**src/rtl/mac_pkg.sv**
```systemverilog
// Shared encodings for the MEM-stage data-memory sequencer.
// Access sizes, FSM states and the alignment rule live here.
package mac_pkg;

   localparam logic [1:0] SZ_BYTE = 2'd0;
   localparam logic [1:0] SZ_HALF = 2'd1;
   localparam logic [1:0] SZ_WORD = 2'd2;

   typedef enum logic [2:0] {
      IDLE,
      LOAD,
      ST_W,
      RMW_RD,
      RMW_WR,
      DONE
   } state_t;

   // Size 3 is not a legal access and is reported like a misaligned one.
   function automatic logic misaligned(input logic [1:0] size, input logic [1:0] lo);
      logic bad;
      bad = 1'b0;
      case (size)
         SZ_BYTE: bad = 1'b0;
         SZ_HALF: bad = lo[0];
         SZ_WORD: bad = (lo != 2'b00);
         default: bad = 1'b1;
      endcase
      return bad;
   endfunction

endpackage

```
**src/rtl/mem_access_ctrl_byte_lane_unit.sv**
```systemverilog
// Little-endian lane handling: extracts and extends load data, and merges
// sub-word store data into the old word for read-modify-write.
module byte_lane_unit
   import mac_pkg::*;
(
   input  logic [1:0]  lane,
   input  logic [1:0]  size,
   input  logic        sign,
   input  logic [31:0] rd_word,
   input  logic [31:0] wdata,
   output logic [31:0] load_data,
   output logic [31:0] merged
);

   logic [7:0]  sel_b;
   logic [15:0] sel_h;

   always_comb begin
      sel_b     = rd_word[{lane, 3'b000} +: 8];
      sel_h     = rd_word[{lane[1], 4'b0000} +: 16];
      load_data = rd_word;
      merged    = wdata;
      case (size)
         SZ_BYTE: begin
            load_data                      = {{24{sign & sel_b[7]}}, sel_b};
            merged                         = rd_word;
            merged[{lane, 3'b000} +: 8]    = wdata[7:0];
         end
         SZ_HALF: begin
            load_data                      = {{16{sign & sel_h[15]}}, sel_h};
            merged                         = rd_word;
            merged[{lane[1], 4'b0000} +: 16] = wdata[15:0];
         end
         default: begin
            load_data = rd_word;
            merged    = wdata;
         end
      endcase
   end

endmodule

```
**src/rtl/mem_access_ctrl.sv**
```systemverilog
// Single-request load/store sequencer in front of dm's word port;
// sub-word stores are performed as read-modify-write.
module mem_access_ctrl
   import mac_pkg::*;
#(
   parameter int unsigned ADDR_W = 32
)
(
   input  logic              clk,
   input  logic              reset,
   input  logic              req_valid,
   output logic              req_ready,
   input  logic              req_write,
   input  logic [1:0]        req_size,
   input  logic              req_sign,
   input  logic [ADDR_W-1:0] req_addr,
   input  logic [31:0]       req_wdata,
   input  logic [31:0]       req_pc,
   output logic              rsp_valid,
   output logic              rsp_err,
   output logic [31:0]       rsp_rdata,
   output logic              dm_MemWrite,
   output logic [31:0]       dm_PC,
   output logic [ADDR_W-1:0] dm_addr,
   output logic [31:0]       dm_writeData,
   input  logic [31:0]       dm_readData
);

   state_t      state;
   logic [1:0]  l_lane;
   logic [1:0]  l_size;
   logic        l_sign;
   logic [31:0] l_wdata;
   logic [31:0] load_data;
   logic [31:0] merged;

   byte_lane_unit u_lane (
      .lane      (l_lane),
      .size      (l_size),
      .sign      (l_sign),
      .rd_word   (dm_readData),
      .wdata     (l_wdata),
      .load_data (load_data),
      .merged    (merged)
   );

   assign req_ready = (state == IDLE);

   // Outputs are set on the transition into the state that owns them, so
   // dm_MemWrite/rsp_valid are high exactly during ST_W/RMW_WR and DONE.
   always_ff @(posedge clk or posedge reset) begin
      if (reset) begin
         state        <= IDLE;
         l_lane       <= '0;
         l_size       <= '0;
         l_sign       <= 1'b0;
         l_wdata      <= '0;
         rsp_valid    <= 1'b0;
         rsp_err      <= 1'b0;
         rsp_rdata    <= '0;
         dm_MemWrite  <= 1'b0;
         dm_PC        <= '0;
         dm_addr      <= '0;
         dm_writeData <= '0;
      end else begin
         rsp_valid   <= 1'b0;
         dm_MemWrite <= 1'b0;
         case (state)
            IDLE: begin
               if (req_valid) begin
                  l_lane    <= req_addr[1:0];
                  l_size    <= req_size;
                  l_sign    <= req_sign;
                  l_wdata   <= req_wdata;
                  dm_PC     <= req_pc;
                  dm_addr   <= {req_addr[ADDR_W-1:2], 2'b00};
                  rsp_rdata <= '0;
                  rsp_err   <= 1'b0;
                  if (misaligned(req_size, req_addr[1:0])) begin
                     rsp_err   <= 1'b1;
                     rsp_valid <= 1'b1;
                     state     <= DONE;
                  end else if (!req_write) begin
                     state <= LOAD;
                  end else if (req_size == SZ_WORD) begin
                     dm_writeData <= req_wdata;
                     dm_MemWrite  <= 1'b1;
                     state        <= ST_W;
                  end else begin
                     state <= RMW_RD;
                  end
               end
            end
            LOAD: begin
               rsp_rdata <= load_data;
               rsp_valid <= 1'b1;
               state     <= DONE;
            end
            ST_W: begin
               rsp_valid <= 1'b1;
               state     <= DONE;
            end
            RMW_RD: begin
               dm_writeData <= merged;
               dm_MemWrite  <= 1'b1;
               state        <= RMW_WR;
            end
            RMW_WR: begin
               rsp_valid <= 1'b1;
               state     <= DONE;
            end
            DONE: begin
               rsp_err <= 1'b0;
               state   <= IDLE;
            end
            default: state <= IDLE;
         endcase
      end
   end

endmodule

```
**config.mk**
```make
export PLATFORM = asap7
export DESIGN_NAME = mem_access_ctrl
export DESIGN_NICKNAME = d
export VERILOG_FILES = /design/src/rtl/mac_pkg.sv /design/src/rtl/mem_access_ctrl_byte_lane_unit.sv /design/src/rtl/mem_access_ctrl.sv
export SDC_FILE = /design/constraint.sdc
export NUM_CORES = 1
export LEC_CHECK = 0
export BUFFER_PORTS_ARGS = -buffer_cell BUFx2_ASAP7_75t_R
export CAP_MARGIN = 15
export CORE_MARGIN = 1.5
export CORE_UTILIZATION = 45
export CORNER = TC
export DETAILED_ROUTE_END_ITERATION = 7
export GPL_TIMING_DRIVEN = 0
export PLACE_DENSITY_LB_ADDON = 0.1
export SLEW_MARGIN = 25
export SYNTH_ARGS = -nofsm -noshare
export SYNTH_HDL_FRONTEND = slang
export SYNTH_HIERARCHICAL = 1
export SYNTH_MINIMUM_KEEP_SIZE = 0
export SYNTH_SLANG_ARGS = --single-unit
```
**constraint.sdc**
```tcl
# times in ps, capacitances in fF
create_clock -name clk -period 500 [get_ports clk]
set_clock_uncertainty 20 [all_clocks]
set_input_delay 75 -clock clk [delete_from_list [all_inputs] [get_ports clk]]
set_output_delay 75 -clock clk [all_outputs]
set_load 2 [all_outputs]
```
==> results of run 1 <==
[power groups by stage]
stage	logic [mW]	registers [mW]	clock network [mW]
after detailed placement	1.51	0.765	0
after global placement	1.50	0.766	0
after CTS	1.52	0.756	0.346
after global routing	1.59	0.764	0.358
after floorplan	1.17	0.757	0
final	1.53	0.755	0.342
[worst paths after layout]
kind                                    end  cells after the start  slack, ps    startpoint
setup / recovery           dm_writeData[17]                      8        158     l_lane[1]
hold / removal                   l_wdata[7]                      4          4  req_wdata[7]
setup reg to reg           dm_writeData[17]                      8        158     l_lane[1]
hold reg to reg                 l_wdata[25]                      2         53   l_wdata[25]
max in group asynchronous   dm_writeData[6]                      5        312         reset
min in group asynchronous     rsp_rdata[19]                      4         18         reset
[cells in the mapped netlist (10+ instances only)]
master / instances
INVx1: 217
DFFASRHQNx1: 169
OA21x2: 125
AO21x1: 83
OR2x2: 80
BUFx2: 63
AND4x1: 54
NOR2x1: 35
AND3x1: 30
NAND2x1: 28
AO222x2: 23
AND2x2: 22
AO31x2: 22
AO221x1: 21
AOI221x1: 21
OR5x1: 11
AO221x2: 10
BUFx3: 10
OA211x2: 10
[cell families after synthesis]
group	after synthesis
buf+inv	311
simple gates	272
compound gates	329
flops	169
other cells	2
[metal layers]
| layer | vias up | wire length, um |
|---|---|---|
| M1 | 4599 | - |
| M2 | 6745 | 1620 |
| M3 | 962 | 1960 |
| M4 | 181 | 487 |
| M5 | 6 | 182 |
| M6 | 6 | 0 |
| M7 | - | 13 |
[per-stage QoR]
| stage | hold WS, ps | area, um2 | util | power, mW | worst slack [ps] |
|---|---|---|---|---|---|
| 3_3_place_gp | 52.7 | 179 | 0.555 | 2.26 | 83.8 |
| 3_5_place_dp | 52.8 | 180 | 0.558 | 2.27 | 161 |
| 4_1_cts | 0.0333 | 192 | 0.593 | 2.63 | 157 |
| 6_report | 4.04 | 193 | 0.596 | 2.62 | 158 |
| 5_1_grt | 0.227 | 193 | 0.596 | 2.72 | 146 |
| 2_1_floorplan | 50.9 | 156 | - | 1.93 | 183 |
[what timing repair did]
action,4_1_cts,5_1_grt
setup buffers,0,0
hold buffers,80,15
hold endpoints to repair,133,15
[registers in the layout, indices dropped and copies added (netlist names)]
register and count:
dm_writeData 32, dm_MemWrite 1, l_sign 1, rsp_rdata 32
rsp_valid 1, state 3, dm_addr 30, l_wdata 32
l_lane 2, rsp_err 1, l_size 2, dm_PC 32
[worst max-delay path: cells and delay by family (launching register included)]
family	cells	cell delay [ps]
flip-flops	1	56
AO/OA/AOI/OAI	3	95
buffers and inverters	3	90
AND/OR/NAND/NOR	2	59
[final cells by class]
| class | count | area share |
|---|---|---|
| multi-input combinational | 601 | 0.346 |
| sequential | 169 | 0.332 |
| timing repair buffer | 361 | 0.140 |
| inverter | 219 | 0.0502 |
| buffer | 92 | 0.0433 |
| tie | 171 | 0.0388 |
| clock buffer | 22 | 0.0213 |
| tap | 132 | 0.0200 |
| clock inverter | 10 | 0.00734 |
[placed cells by master, fill, tap and decap left out, types with 8 or more instances in the layout]
| master | n |
|---|---|
| AO222x2 | 23 |
| OR2x2 | 80 |
| AO22x1 | 8 |
| BUFx6f | 8 |
| BUFx2 | 424 |
| DFFASRHQNx1 | 169 |
| OA211x2 | 10 |
| TIEHIx1 | 169 |
| AO21x1 | 83 |
| AOI221x1 | 21 |
| AND4x1 | 54 |
| NOR2x1 | 35 |
| BUFx4f | 8 |
| BUFx10 | 18 |
| INVx1 | 216 |
| OA21x2 | 125 |
| AO221x1 | 21 |
| AND2x2 | 22 |
| AO221x2 | 10 |
| BUFx3 | 10 |
| OR5x1 | 11 |
| AND3x1 | 30 |
| NAND2x1 | 28 |
| AO31x2 | 22 |
==> results.yml, run 1 <==
route:
  via_per_inst: 7.03
  drt_iter0_markers: 356
  drt-total-wl_um: 4270
  ant_nets: 0
  first_pass_iters: 4
  wl_per_cell_um: 2.40
  drc: 0
  num_vias: 12500
clock_network:
  cts_resized: 0
  clock_latency_ps: 87
  clkSinkCount: 169
  cts_inserted_buffers: 17
  clkSlewWorstSetupHoldPaths_ps: 18
  h-tree-depth: 4
  cts_tree: "done"
  root_buffer: "BUFx4"
  clock_path_buffers: 2
logic_synthesis:
  synthAdderAreaFrac: 0
  yosysTopAreaCell: "DFFASRHQNx1"
  synth_top_flop_cell: "DFFASRHQNx1"
  synth_comb_area_leader: "compound AO/OA/AOI/OAI gates"
  synth_xor_area_frac: 0
  synth_cell_types: 39
  synth-seq-cells: 169
  yosysTopAreaCellShare: 0.430
  netlist_instances: 1083
  synth-seq-area-share: 0.430
  synthSimpleGateAreaFrac: 0.172
  synth_area_leaders: "DFFASRHQNx1, OA21x2, INVx1, AO21x1, OR2x2"
  synth_warnings: 33
  async_flop_share: 1.00
  synth-compound-area-share: 0.276
  avgSynthCellArea_um2: 0.137
  synth_area_um2: 149
pwr:
  combPwrFrac: 0.582
  p_per_area_mw_per_mm2: 13600
  ir_worst_vdd_mv: 3.63
  internal-power_mw: 1.63
  net-switching-power_mw: 0.990
  swShare: 0.378
  seq_power_share: 0.288
  clockPowerShare: 0.130
  p_leak_nw: 139
final_layout:
  drive_above_1_share: 0.480
  seqCellArea_um2: 64.1
  nFillCells: 1786
  multiInputGateArea_um2: 66.7
  antenna_cells: 0
  final_nets: 1767
  syn2layout_area_growth_pct: 29.5
  fin_cells: 1777
sta:
  fmax_ghz: 2.92
  drv_slew: 0
  fin_setup_tns_ps: 0
  rsz0062_at_grt: "no"
  fin_crit_sh: 0.685
  tightest_slew_ps: 130
  period_needed_ps: 342
  slew_headroom: 0.593
  hold_viol: 0
  setup_viol_count_final: 0
critical_path:
  max_stage_delay_ps: 56
  critPathKind: "register to register"
  critPathMaxFanout: 10
  worst_setup_path_start_kind: "register"
  crit_path_cell_trace: "INVx1 -> BUFx6f -> AND2x2 -> OA21x2 -> BUFx2 -> AO222x2 -> AND3x1 -> AO31x2"
  cp.required_ps: 548
  crit_path_end_kind: "register"
  critPathSlowestCell: "DFFASRHQNx1"
  arrival_ps: 390
global_route:
  use_m4: 0.0413
  grt_overflow: 0
  grt_pass1_vias: 11200
  gr-max-usage-layer: "M2"
  grt_start_max_net_pins: 62
  use_m2: 0.260
  grt_first_pass_wirelength_um: 6370
  m3_usage: 0.212
  grt_util_all_layers: 0.111
place:
  place_inst: 1650
  dp_hpwl_um: 3300
  place.gp.congestion: 0.638
  io_buffers: 264
floorplanning:
  initial_core_util: 0.460
  rows: 66
  die_area_um2: 449
  die_y_um: 21.2
  core_area_um2: 323
  io_pins: 267
  die_w_um: 21.2
job:
  maxCapViolations: 0
outcome:
  status: "finished, final reports clean"
min_path:
  holdCritPathClass: "input pin to register"
(Power assumes the default switching activity.)
==> run 2: changes to the inputs <==
--- a/config.mk
+++ b/config.mk
@@ -5,6 +5,7 @@
 export SDC_FILE = /design/constraint.sdc
 export NUM_CORES = 1
 export LEC_CHECK = 0
+export ABC_AREA = 1
 export BUFFER_PORTS_ARGS = -buffer_cell BUFx2_ASAP7_75t_R
 export CAP_MARGIN = 15
 export CORE_MARGIN = 1.5
==> constraint.sdc (replaced) <==
# times in ps, capacitances in fF
create_clock -name clk -period 350 [get_ports clk]
set_clock_uncertainty 20 [all_clocks]
set_input_delay 52.5 -clock clk [delete_from_list [all_inputs] [get_ports clk]]
set_output_delay 52.5 -clock clk [all_outputs]
set_load 2 [all_outputs]
==> run 2 against run 1 <==
Against the previous run:
- wire length is 4.5% lower
- sequential cell count stayed put
- global-route usage hardly changed
- area after synthesis is 3.0% lower
- critical path depth is 1 lower
- critical path type unchanged
==> results.yml, run 2 <==
outcome:
  status: "finished, final reports clean"
final_layout:
  final_nets: 1924
  final_area_um2: 196
  drive_above_1_share: 0.347
  final_cell_mix: "BUFx2, INVx1, NAND2x1, DFFASRHQNx1, TIEHIx1"
  layout_commonest_cell: "BUFx2"
  nFillCells: 1811
  antenna_cells: 0
  fin_cells: 1932
  utilization: 0.626
  syn2layout_area_growth_pct: 36.0
route:
  first_pass_iters: 4
  num_vias: 12400
  via_per_inst: 6.39
  drt-m2-wl_um: 1450
  ant_nets: 0
  route.m3.wl_um: 1930
  drt-total-wl_um: 4070
  wl_m4_um: 500
  wl_per_cell_um: 2.11
  drt_iter0_markers: 259
  drc: 0
sta:
  drv_slew: 0
  final.setup.worst_slack_ps: 7.96
  tightest_slew_ps: 137
  hold_ws_ps: 1.72
  slew_headroom: 0.573
  hold_viol: 0
  period_needed_ps: 342
  fin_crit_sh: 0.977
  setup_viol_count_final: 0
  fmax_ghz: 2.92
critical_path:
  reg2reg_from: "state[0]"
  critPathSlowestCell: "DFFASRHQNx1"
  worst_setup_path_start_kind: "register"
  crit_path_start: "state[0]"
  critPathKind: "register to register"
  crit_path_cell_trace: "AND3x1 -> BUFx3 -> NAND2x2 -> OAI21x1 -> BUFx2 -> NAND2x1 -> NAND2x1"
  critPathBufInv: 2
  cp.required_ps: 396
  arrival_ps: 388
  max_stage_delay_ps: 63
  crit_path_end_kind: "register"
  critPathTopFamily: "buffers and inverters"
  critPathMaxFanout: 17
  cp_common_cell: "NAND2x1"
clock_network:
  clkSinkCount: 169
  clock_latency_ps: 88
  cts_tree: "done"
  root_buffer: "BUFx4"
  cts_resized: 0
  h-tree-depth: 4
  clkSlewWorstSetupHoldPaths_ps: 20
  cts_inserted_buffers: 17
  clock_path_buffers: 2
global_route:
  grt_start_max_net_pins: 61
  grt_pass1_vias: 11600
  grt_overflow: 0
  grt_util_all_layers: 0.112
  grt_first_pass_wirelength_um: 6170
logic_synthesis:
  synth_top_flop_cell: "DFFASRHQNx1"
  async_flop_share: 1.00
  synth-seq-cells: 169
  synth_cell_types: 30
  synth_warnings: 33
  netlist_instances: 1128
  avgSynthCellArea_um2: 0.128
  yosysTopAreaCellShare: 0.444
  synthMostInstantiatedCell: "INVx1"
  yosysTopAreaCell: "DFFASRHQNx1"
  synth_area_um2: 144
  synth_area_leaders: "DFFASRHQNx1, NAND2x1, AO21x1, INVx1, OAI21x1"
  synth-seq-area-share: 0.444
  synth_common_cells: "INVx1, NAND2x1, DFFASRHQNx1"
floorplanning:
  die_w_um: 20.9
  io_pins: 267
  initial_core_util: 0.460
  core_area_um2: 314
  die_area_um2: 437
  rows: 65
  die_y_um: 20.9
pwr:
  ir_worst_vdd_mv: 6.03
  p_per_area_mw_per_mm2: 17300
  p_leak_nw: 137
job:
  maxCapViolations: 0
place:
  place.gp.congestion: 0.597
  dp_hpwl_um: 3040
  io_buffers: 260
  post_dp_cell_area_um2: 175
  place_inst: 1689
  dp_slack_ps: 2.86
min_path:
  hp-start: "req_wdata[24]"
  holdCritPathClass: "input pin to register"
[run 2: cell types whose count changed after synthesis, moves of 23 or more]
| cell | previous run | this run |
|---|---|---|
| NAND2x1 | 28 | 196 |
| OR2x2 | 80 | 0 |
| AO22x1 | 8 | 32 |
| AND3x1 | 30 | 72 |
| AND4x1 | 54 | 0 |
| AO222x2 | 23 | 0 |
| OAI21x1 | 1 | 85 |
| AO21x1 | 83 | 129 |
| OA21x2 | 125 | 18 |
[run 2: worst paths after layout]
path / slack, ps / depth (start not counted) / endpoint
min reg2reg: 48 / 2 / rsp_rdata[29]
min in group asynchronous: 10 / 5 / rsp_rdata[27]
max: 8 / 7 / dm_writeData[8]
min: 2 / 6 / dm_writeData[24]
max in group asynchronous: 136 / 7 / dm_writeData[7]
max reg2reg: 8 / 7 / dm_writeData[8]
[run 2: cell families after synthesis]
group,synth area share
xor+xnor,0.00111
simple gates,0.215
compound gates,0.224
buf+inv,0.115
other cells,0.000606
flops,0.444
[run 2: through the flow]
step | power, mW | TNS (ps)
after floorplan | 2.39 | 0
after global placement | 2.83 | -4829
after detailed placement | 2.85 | 0
after CTS | 3.40 | 0
after global routing | 3.52 | -0.00486
final | 3.40 | 0
[run 2: final cells by class]
cell class	count	area, um2	area share
Buffer	75	6.04	0.0308
Clock buffer	22	4.33	0.0221
Clock inverter	10	0.991	0.00505
Inverter	238	10.6	0.0542
Multi-Input combinational cell	643	63.5	0.324
Sequential cell	169	64.1	0.326
Tap cell	130	3.79	0.0193
Tie cell	171	7.48	0.0381
Timing Repair Buffer	474	35.4	0.180
[run 2: worst reg2reg max path, stage delays in order, from the launching register on]
cell	delay (ps)
DFFASRHQNx1	63
AND3x1	29
BUFx3	37
NAND2x2	30
OAI21x1	52
BUFx2	60
NAND2x1	18
NAND2x1	13
[run 2: what timing repair did]
item                                   in CTS  in global routing
endpoints found under the hold margin     221                  5
setup endpoints to repair                   1                 26
pin swaps                                   0                  1
hold buffers                              203                  5
setup buffers                               2                  2
[run 2: routing by layer]
metal / vias to the layer above / track usage / share of wire
M1: 4679 / - / -
M2: 6616 / 0.249 / 0.36
M3: 877 / 0.223 / 0.47
M4: 174 / 0.0466 / 0.12
M5: 2 / 0.0300 / 0.046
M6: 2 / 0 / 0
M7: - / 0 / 0
[run 2: power breakdown]
part / switching (mW) / total, mW / internal, mW / leakage, nW
registers: 0.0773 / 0.999 / 0.921 / 28.2
logic: 1.10 / 1.89 / 0.784 / 102
clock network: 0.239 / 0.510 / 0.271 / 7.66
